File: src/rtl/clock_divider_prog.sv
// Multi-channel runtime-programmable clock divider: each channel emits a registered
// divided clock plus a rise-aligned tick, with glitch-free divisor updates at wrap.
module clock_divider_prog #(
  parameter int CHANNELS    = 4,
  parameter int DIV_WIDTH   = 16,
  parameter int DEFAULT_DIV = 2,
  parameter int CHAN_W      = (CHANNELS > 1) ? $clog2(CHANNELS) : 1
) (
  input  logic                 clk_in,
  input  logic                 rst_n,
  input  logic                 cfg_valid,
  output logic                 cfg_ready,
  input  logic [CHAN_W-1:0]    cfg_chan,
  input  logic [DIV_WIDTH-1:0] cfg_div,
  output logic                 cfg_err,
  input  logic [CHANNELS-1:0]  en,
  output logic [CHANNELS-1:0]  clk_out,
  output logic [CHANNELS-1:0]  tick
);

  typedef logic [DIV_WIDTH-1:0] div_t;

  div_t                div_act  [CHANNELS];
  div_t                div_pend [CHANNELS];
  div_t                cnt      [CHANNELS];
  logic [CHANNELS-1:0] pend;

  logic [CHANNELS-1:0] chan_hit;
  logic [CHANNELS-1:0] wrap;
  logic [CHANNELS-1:0] at_fall;
  logic [CHANNELS-1:0] wr_hit;
  logic                in_range;
  logic                div_ok;
  logic                accept;
  logic                err_next;

  // Count value on which the high phase ends: ceil(d/2) - 1 == floor((d-1)/2).
  function automatic div_t high_last(input div_t d);
    return (d - div_t'(1)) >> 1;
  endfunction

  always_comb begin
    chan_hit = '0;
    wrap     = '0;
    at_fall  = '0;
    for (int c = 0; c < CHANNELS; c++) begin
      chan_hit[c] = (cfg_chan == CHAN_W'(c));
      wrap[c]     = (cnt[c] == div_act[c] - div_t'(1));
      at_fall[c]  = (cnt[c] == high_last(div_act[c]));
    end
  end

  // Out-of-range channels match no bit, so they always see ready and never stall.
  assign in_range  = |chan_hit;
  assign cfg_ready = ~|(chan_hit & pend);
  assign div_ok    = (cfg_div >= div_t'(2));
  assign accept    = cfg_valid & cfg_ready;
  assign wr_hit    = chan_hit & {CHANNELS{accept & div_ok}};
  assign err_next  = accept & ~(in_range & div_ok);

  always_ff @(posedge clk_in or negedge rst_n) begin
    if (!rst_n) begin
      cfg_err <= 1'b0;
      clk_out <= '0;
      tick    <= '0;
      pend    <= '0;
      for (int c = 0; c < CHANNELS; c++) begin
        div_act[c]  <= div_t'(DEFAULT_DIV);
        div_pend[c] <= div_t'(DEFAULT_DIV);
        cnt[c]      <= div_t'(DEFAULT_DIV - 1);
      end
    end else begin
      cfg_err <= err_next;
      for (int c = 0; c < CHANNELS; c++) begin
        if (en[c]) begin
          if (wrap[c]) begin
            cnt[c]     <= '0;
            clk_out[c] <= 1'b1;
            tick[c]    <= 1'b1;
            if (pend[c]) begin
              div_act[c] <= div_pend[c];
              pend[c]    <= 1'b0;
            end
          end else begin
            cnt[c]  <= cnt[c] + div_t'(1);
            tick[c] <= 1'b0;
            if (at_fall[c]) clk_out[c] <= 1'b0;
          end
        end else begin
          // Parked one short of wrap so the first enabled edge starts a fresh period.
          clk_out[c] <= 1'b0;
          tick[c]    <= 1'b0;
          if (pend[c]) begin
            div_act[c] <= div_pend[c];
            cnt[c]     <= div_pend[c] - div_t'(1);
            pend[c]    <= 1'b0;
          end else begin
            cnt[c] <= div_act[c] - div_t'(1);
          end
        end
        // Placed after the apply decision: a write landing on a wrap waits for the next one.
        if (wr_hit[c]) begin
          div_pend[c] <= cfg_div;
          pend[c]     <= 1'b1;
        end
      end
    end
  end

endmodule

File: config.mk
export PLATFORM = ihp-sg13g2
export DESIGN_NAME = clock_divider_prog
export DESIGN_NICKNAME = d
export VERILOG_FILES = /design/src/rtl/clock_divider_prog.sv
export SDC_FILE = /design/constraint.sdc
export NUM_CORES = 1
export LEC_CHECK = 0
export BUFFER_PORTS_ARGS = -buffer_cell sg13g2_buf_2
export CORE_MARGIN = 20
export CORE_UTILIZATION = 45
export CTS_CLUSTER_SIZE = 4
export DETAILED_ROUTE_END_ITERATION = 16
export PLACE_DENSITY = 0.69
export SYNTH_ARGS = -nofsm -noshare
export SYNTH_HDL_FRONTEND = slang
export SYNTH_SLANG_ARGS = --single-unit
File: constraint.sdc
create_clock -name clk_in -period 2.3 [get_ports clk_in]
set_input_delay 0.115 -clock clk_in [delete_from_list [all_inputs] [get_ports clk_in]]
set_output_delay 0.115 -clock clk_in [all_outputs]
set_load 0.1 [all_outputs]
==> results_dict.tcl, run 1 <==
set metrics [dict create \
    setup.worst_path.end_class "register" \
    taps 0 \
    postRouteWirelength_um 53610 \
    drt_iter0_drcs 738 \
    tritoncts "done" \
    worst_path_largest_cell_delay_ns 0.30 \
    place.gp.congestion 0.4587 \
    dieHeight_um 291.8 \
    fin_skew_ns 0.01141 \
    synth_largest_area_cell "sg13g2_dfrbpq_1" \
    yosys_register_bits 205 \
    rows 65 \
    clkLatencyLatePin_ns 0.33 \
    detailed_place_hpwl_um 41470 \
    synth_xor_area_frac 0.1119 \
    synthMuxAreaShare 0.09738 \
    detailroute.via_count 12889 \
    syn_inst 1914 \
    max_cap_viol_count 0 \
    post-route-drc-count 0 \
    grt.overflow.total 0 \
    ctsLongestPathBuffers 3 \
    area_growth_syn_to_layout_pct 6.119 \
    numPortBuffers 34 \
    required_ns 2.51 \
    synth_sequential_area_ratio 0.3521 \
    hold_viol 0 \
    synth.top_cell.area_share 0.3521 \
    post_drt_via_cell_ratio 6.859 \
    die_x_um 291.8 \
    numCtsBuffers 61 \
    yosys-top-cells-area "sg13g2_dfrbpq_1 (35%), sg13g2_mux2_1 (9.6%), sg13g2_xnor2_1 (6.4%)" \
    core-area_mm2 0.06180 \
    holdWs_ns 0.02703 \
    die_area_mm2 0.08513 \
    synthMostInstantiatedCell "sg13g2_buf_1" \
    start_kind "register" \
    postCtsSetupBuffers 0 \
    critical_path.cell_chain "or4_1 > nor4_1 > xor2_1 > nor2_1 > or4_1 > or4_1 > a21oi_2 > buf_1 > mux2_1" \
    worst-slew-pin-transition_ns 0.3941 \
    grt_setup_unrepaired "no" \
    synth_simple_gate_area_share 0.2259 \
    grt_pass1_vias 12876 \
    post-route-cell-area_mm2 0.03027 \
    synthDistinctLibCells 36 \
    route.detailed.wl_per_inst_um 28.53 \
    clock_sinks 205 \
    clkTransAtPathRegs_ns 0.02 \
    category_of_the_most_critical_setup_path "reg -> reg" \
    crit_path_top_cell_by_count "sg13g2_or4_1" \
    yosys_most_used_dff "sg13g2_dfrbpq_1" \
    syn_avg_cell_area_um2 14.90 \
    drt.antenna.violating_nets 0 \
    vdd_ir_drop_max_mv 9.860 \
    floorplan.io_pins 35 \
    postSynthNetCount 1939 \
    floorplan.initialDensity 0.4616 \
    share_of_post_route_cells_with_drive_strength_above_1 0.06972 \
    critPathMaxFanout 8 \
    timing_max_transition_violations_final 0 \
    antenna_found_initial 0 \
    timing.fmax_ghz 0.4655 \
    arrival_ns 2.35 \
    clockRootBuffer "sg13g2_buf_8" \
    diodes 0 \
    detail_route.first_pass.iterations 5 \
    power_leakage_nw 2158 \
    grt_start_max_net_pins 9 \
    combinational_family_with_the_most_area_after_synthesis "simple AND/OR/NAND/NOR gates" \
    fanout_violations 0 \
    h-tree-depth 3 \
    power_density_mw_per_mm2 629.1 \
    syn_area_mm2 0.02853 \
    synthesis.yosys.warnings 1 \
    max_slew_margin 0.8428 \
    final.period_utilization 0.9341 \
    setup_viol 0 \
    synth.cells.most_frequent "sg13g2_buf_1 (226), sg13g2_dfrbpq_1 (205), sg13g2_mux2_1 (151)" \
    classification_of_the_worst_slack_hold_path "in -> reg" \
    grt_pass1_wl_um 85040 \
    global_route.usage.total 0.08185 \
    n_fill_cell 3564 \
    synth-compound-area-share 0.1095 \
    finalCriticalPeriod_ns 2.148 \
    status "complete, no violations" \
    placed_cell_area_mm2 0.02742 \
    fin_tns_setup_ns 0 \
    nNetsFinal 1900 \
    crit_path_top_delay_cell "sg13g2_or4_1" \
]
layout make-up:
cell class / instances / area, µm² / share of cell area
clock inverter: 2 / 12.70 / 0.0004196
clock buffer: 65 / 2752 / 0.09093
sequential: 205 / 10040 / 0.3318
multi-input combinational: 1354 / 15570 / 0.5145
timing repair buffer: 209 / 1647 / 0.05442
inverter: 44 / 241.3 / 0.007972
routing by layer:
layer / up-vias / routed length [µm] / global-route usage
Metal1: 6562 / - / -
Metal2: 5941 / 28160 / 0.2056
Metal3: 378 / 22820 / 0.1249
Metal4: 8 / 2615 / 0.006021
Metal5: - / 14 / 0
state kept, by name, indices dropped and copies added (netlist names):
register and flops:
clk_out 4, cnt 64, div_pend 64, div_act 64, cfg_err 1, pend 4
tick 4
layout by cell type, fill, tap and decap left out, types with 39 or more instances in the layout:
cell type | Yosys | final
sg13g2_buf_16 | 2 | 56
sg13g2_inv_1 | 43 | 44
sg13g2_buf_1 | 226 | 165
sg13g2_o21ai_1 | 140 | 140
sg13g2_mux2_1 | 151 | 151
sg13g2_xor2_1 | 95 | 95
sg13g2_nand2b_1 | 65 | 63
sg13g2_nor2b_1 | 60 | 59
sg13g2_buf_2 | 51 | 39
sg13g2_nand2_1 | 87 | 86
sg13g2_nor2_1 | 79 | 79
sg13g2_xnor2_1 | 125 | 125
sg13g2_a21oi_1 | 103 | 103
sg13g2_nor4_1 | 45 | 44
sg13g2_nand3_1 | 77 | 77
sg13g2_nor3_1 | 62 | 61
sg13g2_dfrbpq_1 | 205 | 205
power by group:
| part | switching [W] | total [W] | internal (W) |
|---|---|---|---|
| Sequential | 0.00126 | 0.00784 | 0.00658 |
| Clock | 0.00142 | 0.00520 | 0.00379 |
| Combinational | 0.00310 | 0.00600 | 0.00290 |
final timing paths:
kind | start | to | slack (ns) | depth (start not counted)
worst max-delay path | div_act[52]$_DFFE_PN0P_ | div_act[49]$_DFFE_PN1P_ | 0.15 | 9
worst min-delay path | cfg_div[1] | div_pend[33]$_DFFE_PN1P_ | 0.03 | 2
worst max register to register | div_act[52]$_DFFE_PN0P_ | div_act[49]$_DFFE_PN1P_ | 0.15 | 9
worst min register to register | clk_out[1]$_DFFE_PN0P_ | clk_out[1]$_DFFE_PN0P_ | 0.31 | 2
max in group asynchronous | rst_n | div_act[15]$_DFFE_PN0P_ | 1.39 | 5
min in group asynchronous | rst_n | cnt[16]$_DFF_PN1_ | 0.12 | 1
critical path: cells and delay by family, from the launching register on:
kind                   cells  cell delay, ns
AO/OA/AOI/OAI              1            0.12
XOR/XNOR                   1            0.22
buffers and inverters      1            0.21
flip-flops                 1            0.24
multiplexers               1            0.20
AND/OR/NAND/NOR            5            1.03
repair_timing:
item / in CTS / in global routing
hold buffers: 3 / 0
setup endpoints to repair: 0 / 47
endpoints found under the hold margin: 4 / 0
resized for setup: 0 / 7
through the flow:
stage / total power [W] / setup slack [ns] / instances / util
finish: 0.01904 / 0.1516 / 1879 / 0.4898
CTS: 0.01898 / 0.1057 / 1879 / 0.4892
global route: 0.01998 / 0.0002136 / 1879 / 0.4898
global placement: 0.01353 / 0.1782 / 1809 / 0.4437
floorplan: 0.01282 / 0.3349 / 1914 / -
detailed placement: 0.01373 / 0.1103 / 1809 / 0.4437
logic make-up (layout without fill, tap and decap cells):
| group | Yosys count | after routing |
|---|---|---|
| simple gates | 668 | 668 |
| buf+inv | 355 | 320 |
| compound gates | 314 | 314 |
| xor+xnor | 220 | 220 |
| flops | 205 | 205 |
| mux | 152 | 152 |
Note: power is estimated with default switching activity, not from simulation.
==> run 2, diff against run 1 <==
--- a/config.mk
+++ b/config.mk
@@ -6,10 +6,11 @@
 export NUM_CORES = 1
 export LEC_CHECK = 0
 export BUFFER_PORTS_ARGS = -buffer_cell sg13g2_buf_2
-export CORE_MARGIN = 20
+export CORE_MARGIN = 24
 export CORE_UTILIZATION = 45
 export CTS_CLUSTER_SIZE = 4
 export DETAILED_ROUTE_END_ITERATION = 16
+export GPL_ROUTABILITY_DRIVEN = 0
 export PLACE_DENSITY = 0.69
 export SYNTH_ARGS = -nofsm -noshare
 export SYNTH_HDL_FRONTEND = slang
==> constraint.sdc (replaced) <==
create_clock -name clk_in -period 2.4 [get_ports clk_in]
set_input_delay 0.12 -clock clk_in [delete_from_list [all_inputs] [get_ports clk_in]]
set_output_delay 0.12 -clock clk_in [all_outputs]
set_load 0.1 [all_outputs]
==> results_dict.tcl, run 2 (same netlist as run 1, synthesis figures left out) <==
set metrics [dict create \
    placed_cell_area_mm2 0.02740 \
    clock_sinks 205 \
    global_route.usage.total 0.07835 \
    finalCriticalPeriod_ns 2.259 \
    setup.worst_path.end_class "register" \
    vdd_ir_drop_max_mv 8.277 \
    grt_setup_unrepaired "no" \
    classification_of_the_worst_slack_hold_path "in -> async" \
    category_of_the_most_critical_setup_path "reg -> reg" \
    final.period_utilization 0.9414 \
    grt.overflow.total 0 \
    share_of_post_route_cells_with_drive_strength_above_1 0.06699 \
    tritoncts "done" \
    area_growth_syn_to_layout_pct 5.992 \
    arrival_ns 2.47 \
    status "complete, no violations" \
    ctsLongestPathBuffers 3 \
    detail_route.first_pass.iterations 4 \
    detailroute.via_count 12914 \
    regToRegStartpoint "div_act[51]$_DFFE_PN0P_" \
    post_drt_via_cell_ratio 6.865 \
    numCtsBuffers 61 \
    postRouteWirelength_um 54410 \
    post-route-cell-area_mm2 0.03024 \
    max_slew_margin 0.8190 \
    n_fill_cell 3550 \
    worstSetupStartpoint "div_act[51]$_DFFE_PN0P_" \
    die_area_mm2 0.08987 \
    floorplan.io_pins 35 \
    drt_iter0_drcs 768 \
    die_x_um 299.8 \
    crit_path_top_delay_cell "sg13g2_nor4_1" \
    grt_start_max_net_pins 9 \
    numPortBuffers 34 \
    critical_path.cell_chain "buf_1 > or2_1 > nor4_1 > a21o_1 > a221oi_1 > or4_1 > or4_1 > a21oi_2 > buf_1 > mux2_1" \
    timing_max_transition_violations_final 0 \
    nNetsFinal 1902 \
    clockRootBuffer "sg13g2_buf_8" \
    hold_viol 0 \
    grt_pass1_vias 12943 \
    antenna_found_initial 0 \
    core-area_mm2 0.06180 \
    fin_skew_ns 0.006751 \
    taps 0 \
    grt_pass1_wl_um 85980 \
    route.detailed.wl_per_inst_um 28.93 \
    setup_viol 0 \
    power_density_mw_per_mm2 604.9 \
    timing.fmax_ghz 0.4426 \
    clkTransAtPathRegs_ns 0.02 \
    worst_path_largest_cell_delay_ns 0.30 \
    power_leakage_nw 2165 \
    most_common_cell_after_layout_fill_and_taps_aside "sg13g2_dfrbpq_1" \
    critPathMaxFanout 7 \
    registers_with_the_most_flip_flops "cnt (64), div_act (64), div_pend (64)" \
    clkLatencyLatePin_ns 0.33 \
    worst-slew-pin-transition_ns 0.4539 \
    rows 65 \
    start_kind "register" \
    max_cap_viol_count 0 \
    seqCellArea_mm2 0.01004 \
    setup_ws_ns 0.1406 \
    multi_input_comb_area_mm2 0.01555 \
    fanout_violations 0 \
    fin_tns_setup_ns 0 \
    detailed_place_hpwl_um 41690 \
    dieHeight_um 299.8 \
    diodes 0 \
    drt.antenna.violating_nets 0 \
    floorplan.initialDensity 0.4616 \
    preCtsSetupSlack_ns 0.08613 \
    required_ns 2.61 \
    commonest_cells_after_routing_fill_and_taps_aside "sg13g2_dfrbpq_1 (205), sg13g2_buf_1 (168), sg13g2_mux2_1 (151)" \
    post-route-drc-count 0 \
    h-tree-depth 3 \
]
[run 2: cell count changes in the layout (fill, tap and decap cells not counted)]
cell / delta
sg13g2_nor2b_2: -1
sg13g2_buf_8: -2
sg13g2_buf_2: +1
sg13g2_nand2b_1: +1
sg13g2_nand2_2: -1
sg13g2_nand2b_2: -1
sg13g2_nor3_1: +1
sg13g2_buf_1: +3
sg13g2_nor3_2: -1
sg13g2_nand2_1: +1
sg13g2_nor2b_1: +1
[run 2: metal layers]
layer	part of all wire	vias up	routed length, µm	GRT usage
Metal1	-	6569	-	-
Metal2	0.52	6010	28530	0.1949
Metal3	0.43	330	23630	0.1230
Metal4	0.041	5	2207	0.003004
Metal5	0.00064	-	35	0
[run 2: final cells by class]
cell class,count,share of cell area
Multi-Input combinational cell,1354,0.5145
Timing Repair Buffer,211,0.05395
Sequential cell,205,0.3322
Inverter,44,0.007981
Clock buffer,65,0.09103
Clock inverter,2,0.0004201
[run 2: worst paths after layout]
path                                             to  slack, ns  cells past startpoint
max in group asynchronous   div_act[10]$_DFFE_PN0P_       1.50                      5
max reg2reg                 div_act[53]$_DFFE_PN0P_       0.14                     10
min in group clk_in               cnt[55]$_DFF_PN0_       0.03                      3
max                         div_act[53]$_DFFE_PN0P_       0.14                     10
min reg2reg                  clk_out[1]$_DFFE_PN0P_       0.31                      2
min                        div_pend[48]$_DFFE_PN0P_       0.03                      1
[run 2: timing repair]
item / in CTS / in global routing
setup buffers: 0 / 0
hold buffers: 2 / 1
setup endpoints to repair: 0 / 44
resized for setup: 0 / 3
hold endpoints to repair: 3 / 1
[run 2: report_power, final]
group          internal (W)  switching (W)  total (W)
Clock               0.00363        0.00139    0.00502
Combinational       0.00278        0.00298    0.00576
Sequential          0.00630        0.00120    0.00750
[run 2: worst max-delay path, delay by kind of cell (launching register included)]
kind / cells / cell delay, ns
buf+inv: 2 / 0.37
flops: 1 / 0.22
simple gates: 4 / 0.95
compound gates: 3 / 0.40
mux: 1 / 0.21
[run 2: through the flow]
| step | hold WS, ns | total power (W) | std cells | utilization |
|---|---|---|---|---|
| 2_1_floorplan | 0.2170 | 0.01228 | 1914 | - |
| 3_3_place_gp | 0.3072 | 0.01298 | 1811 | 0.4434 |
| 3_5_place_dp | 0.3009 | 0.01315 | 1811 | 0.4434 |
| 4_1_cts | 0.002659 | 0.01822 | 1880 | 0.4887 |
| 5_1_grt | 0.006497 | 0.01919 | 1881 | 0.4893 |
| 6_report | 0.02929 | 0.01829 | 1881 | 0.4893 |
==> run 3, diff against run 2 <==
--- a/config.mk
+++ b/config.mk
@@ -6,12 +6,13 @@
 export NUM_CORES = 1
 export LEC_CHECK = 0
 export BUFFER_PORTS_ARGS = -buffer_cell sg13g2_buf_2
-export CORE_MARGIN = 24
+export CAP_MARGIN = 20
 export CORE_UTILIZATION = 45
 export CTS_CLUSTER_SIZE = 4
 export DETAILED_ROUTE_END_ITERATION = 16
 export GPL_ROUTABILITY_DRIVEN = 0
 export PLACE_DENSITY = 0.69
+export SETUP_SLACK_MARGIN = 0.5
 export SYNTH_ARGS = -nofsm -noshare
 export SYNTH_HDL_FRONTEND = slang
 export SYNTH_SLANG_ARGS = --single-unit
==> results_dict.tcl, run 3 (same netlist as run 1, synthesis figures left out) <==
set metrics [dict create \
    critPathMaxFanout 8 \
    clkLatencyLatePin_ns 0.33 \
    detailed_place_hpwl_um 41260 \
    postRouteWirelength_um 55450 \
    grt.overflow.total 0 \
    numCtsBuffers 61 \
    dieHeight_um 286.8 \
    grt_pass1_wl_um 85930 \
    grt_pass1_vias 12932 \
    floorplan.io_pins 35 \
    placed_cell_area_mm2 0.02734 \
    commonest_cells_after_routing_fill_and_taps_aside "sg13g2_buf_1 (205), sg13g2_dfrbpq_1 (188), sg13g2_mux2_1 (151)" \
    most_common_cell_after_layout_fill_and_taps_aside "sg13g2_buf_1" \
    route.layer.metal2.wl_um 29330 \
    rows 66 \
    diodes 0 \
    metal3RoutedLength_um 22980 \
    route.detailed.wl_per_inst_um 28.26 \
    grt_start_max_net_pins 9 \
    fin_cells 1962 \
    arrival_ns 2.20 \
    grtUsagemetal2 0.2196 \
    fin_tns_setup_ns 0 \
    holdWs_ns 0.04968 \
    power_w 0.01870 \
    classification_of_the_worst_slack_hold_path "in -> reg" \
    detailroute.via_count 13362 \
    registers_with_the_most_flip_flops "cnt (64), div_act (64), div_pend (64)" \
    worstRegToRegCells 13 \
    setup_viol 0 \
    power_density_mw_per_mm2 595.6 \
    post-route-cell-area_mm2 0.03139 \
    hold_viol 0 \
    nNetsFinal 1978 \
    drt_iter0_drcs 791 \
    post_drt_via_cell_ratio 6.810 \
    share_of_post_route_cells_with_drive_strength_above_1 0.1121 \
    die_area_mm2 0.08224 \
    die_x_um 286.8 \
    clkTransAtPathRegs_ns 0.02 \
    setup.worst_path.end_class "register" \
    detailroute.wirelength.metal4_um 3033 \
    core-area_mm2 0.06263 \
    globalRoutemetal3Util 0.1298 \
    post-route-drc-count 0 \
    clockRootBuffer "sg13g2_buf_8" \
    taps 0 \
    n_fill_cell 3491 \
    timing.fmax_ghz 0.4991 \
    groute.layer.metal4.usage 0.005222 \
    h-tree-depth 3 \
    max_cap_viol_count 0 \
    ctsLongestPathBuffers 3 \
    area_growth_syn_to_layout_pct 10.04 \
    timing_max_transition_violations_final 0 \
    start_kind "register" \
    clock_sinks 205 \
    fin_skew_ns 0.01536 \
    power_leakage_nw 2174 \
    fanout_violations 0 \
    finalCriticalPeriod_ns 2.004 \
    global_route.usage.total 0.08637 \
    tritoncts "done" \
    numPortBuffers 34 \
    max_slew_margin 0.8450 \
    category_of_the_most_critical_setup_path "reg -> reg" \
    required_ns 2.59 \
    final.period_utilization 0.8348 \
    drt.antenna.violating_nets 0 \
    gr-max-usage-layer "Metal2" \
    vdd_ir_drop_max_mv 15.13 \
    grt_setup_unrepaired "yes" \
    hold_depth 2 \
    antenna_found_initial 1 \
    place.detailed.instances 1801 \
    worst-slew-pin-transition_ns 0.3886 \
    floorplan.initialDensity 0.4555 \
    detail_route.first_pass.iterations 5 \
    status "complete, no violations" \
]
run 3: cell types whose count changed in the layout (fill, tap and decap cells not counted), moves of 10 or more:
cell,previous run,this run
sg13g2_nor4_2,10,21
sg13g2_buf_4,0,10
sg13g2_nor4_1,44,33
sg13g2_buf_1,168,205
sg13g2_dfrbpq_1,205,188
sg13g2_dfrbpq_2,0,17
sg13g2_buf_2,40,61
sg13g2_buf_8,9,22
run 3: layout make-up:
type,count,area [µm²],share of cell area
inverter,44,244.9,0.007803
timing repair buffer,287,2506,0.07983
multi-input combinational,1354,15760,0.5022
sequential,205,10070,0.3209
clock inverter,2,12.70,0.0004046
clock buffer,70,2789,0.08884
run 3: worst max-delay path: stages, from the launching register on:
cell and delay (ns):
sg13g2_dfrbpq_2 0.20, sg13g2_buf_8 0.09, sg13g2_or4_1 0.27, sg13g2_buf_1 0.10, sg13g2_nor3_2 0.15, sg13g2_xnor2_1 0.13, sg13g2_nor2_1 0.05, sg13g2_or4_1 0.20
sg13g2_or4_1 0.25, sg13g2_buf_4 0.10, sg13g2_buf_8 0.08, sg13g2_buf_4 0.09, sg13g2_or2_1 0.11, sg13g2_o21ai_1 0.04
run 3: path summary, 6_finish.rpt:
check / startpoint / endpoint / slack, ns
max: div_act[51]$_DFFE_PN0P_ / clk_out[0]$_DFFE_PN0P_ / 0.40
min: cfg_div[0] / div_pend[48]$_DFFE_PN0P_ / 0.05
max reg2reg: div_act[51]$_DFFE_PN0P_ / clk_out[0]$_DFFE_PN0P_ / 0.40
min reg2reg: clk_out[3]$_DFFE_PN0P_ / clk_out[3]$_DFFE_PN0P_ / 0.31
max in group asynchronous: rst_n / cnt[41]$_DFF_PN0_ / 1.56
min in group asynchronous: rst_n / tick[0]$_DFF_PN0_ / 0.20
run 3: report_power, final:
group	switching, W	internal [W]
clock	0.00138	0.00365
combinational	0.00313	0.00298
sequential	0.00121	0.00633
run 3: routing by layer:
layer	share of wire	vias to the layer above
Metal4	0.055	12
Metal5	0.0018	-
Metal3	0.41	402
Metal2	0.53	6219
Metal1	-	6729
run 3: per-stage QoR:
stage                     utilization  worst slack (ns)
after detailed placement       0.4366            0.2149
after global routing           0.5012            0.3351
after CTS                      0.4895            0.4855
final                          0.5012            0.3964
after floorplan                     -            0.5109
after global placement         0.4366            0.2723
run 3: repair_timing:
action	CTS	global route
hold buffers	3	0
setup buffers	36	50
setup endpoints to repair	136	139
hold endpoints to repair	6	0
gates cloned	0	0
pin swaps	22	37
resized for setup	40	64
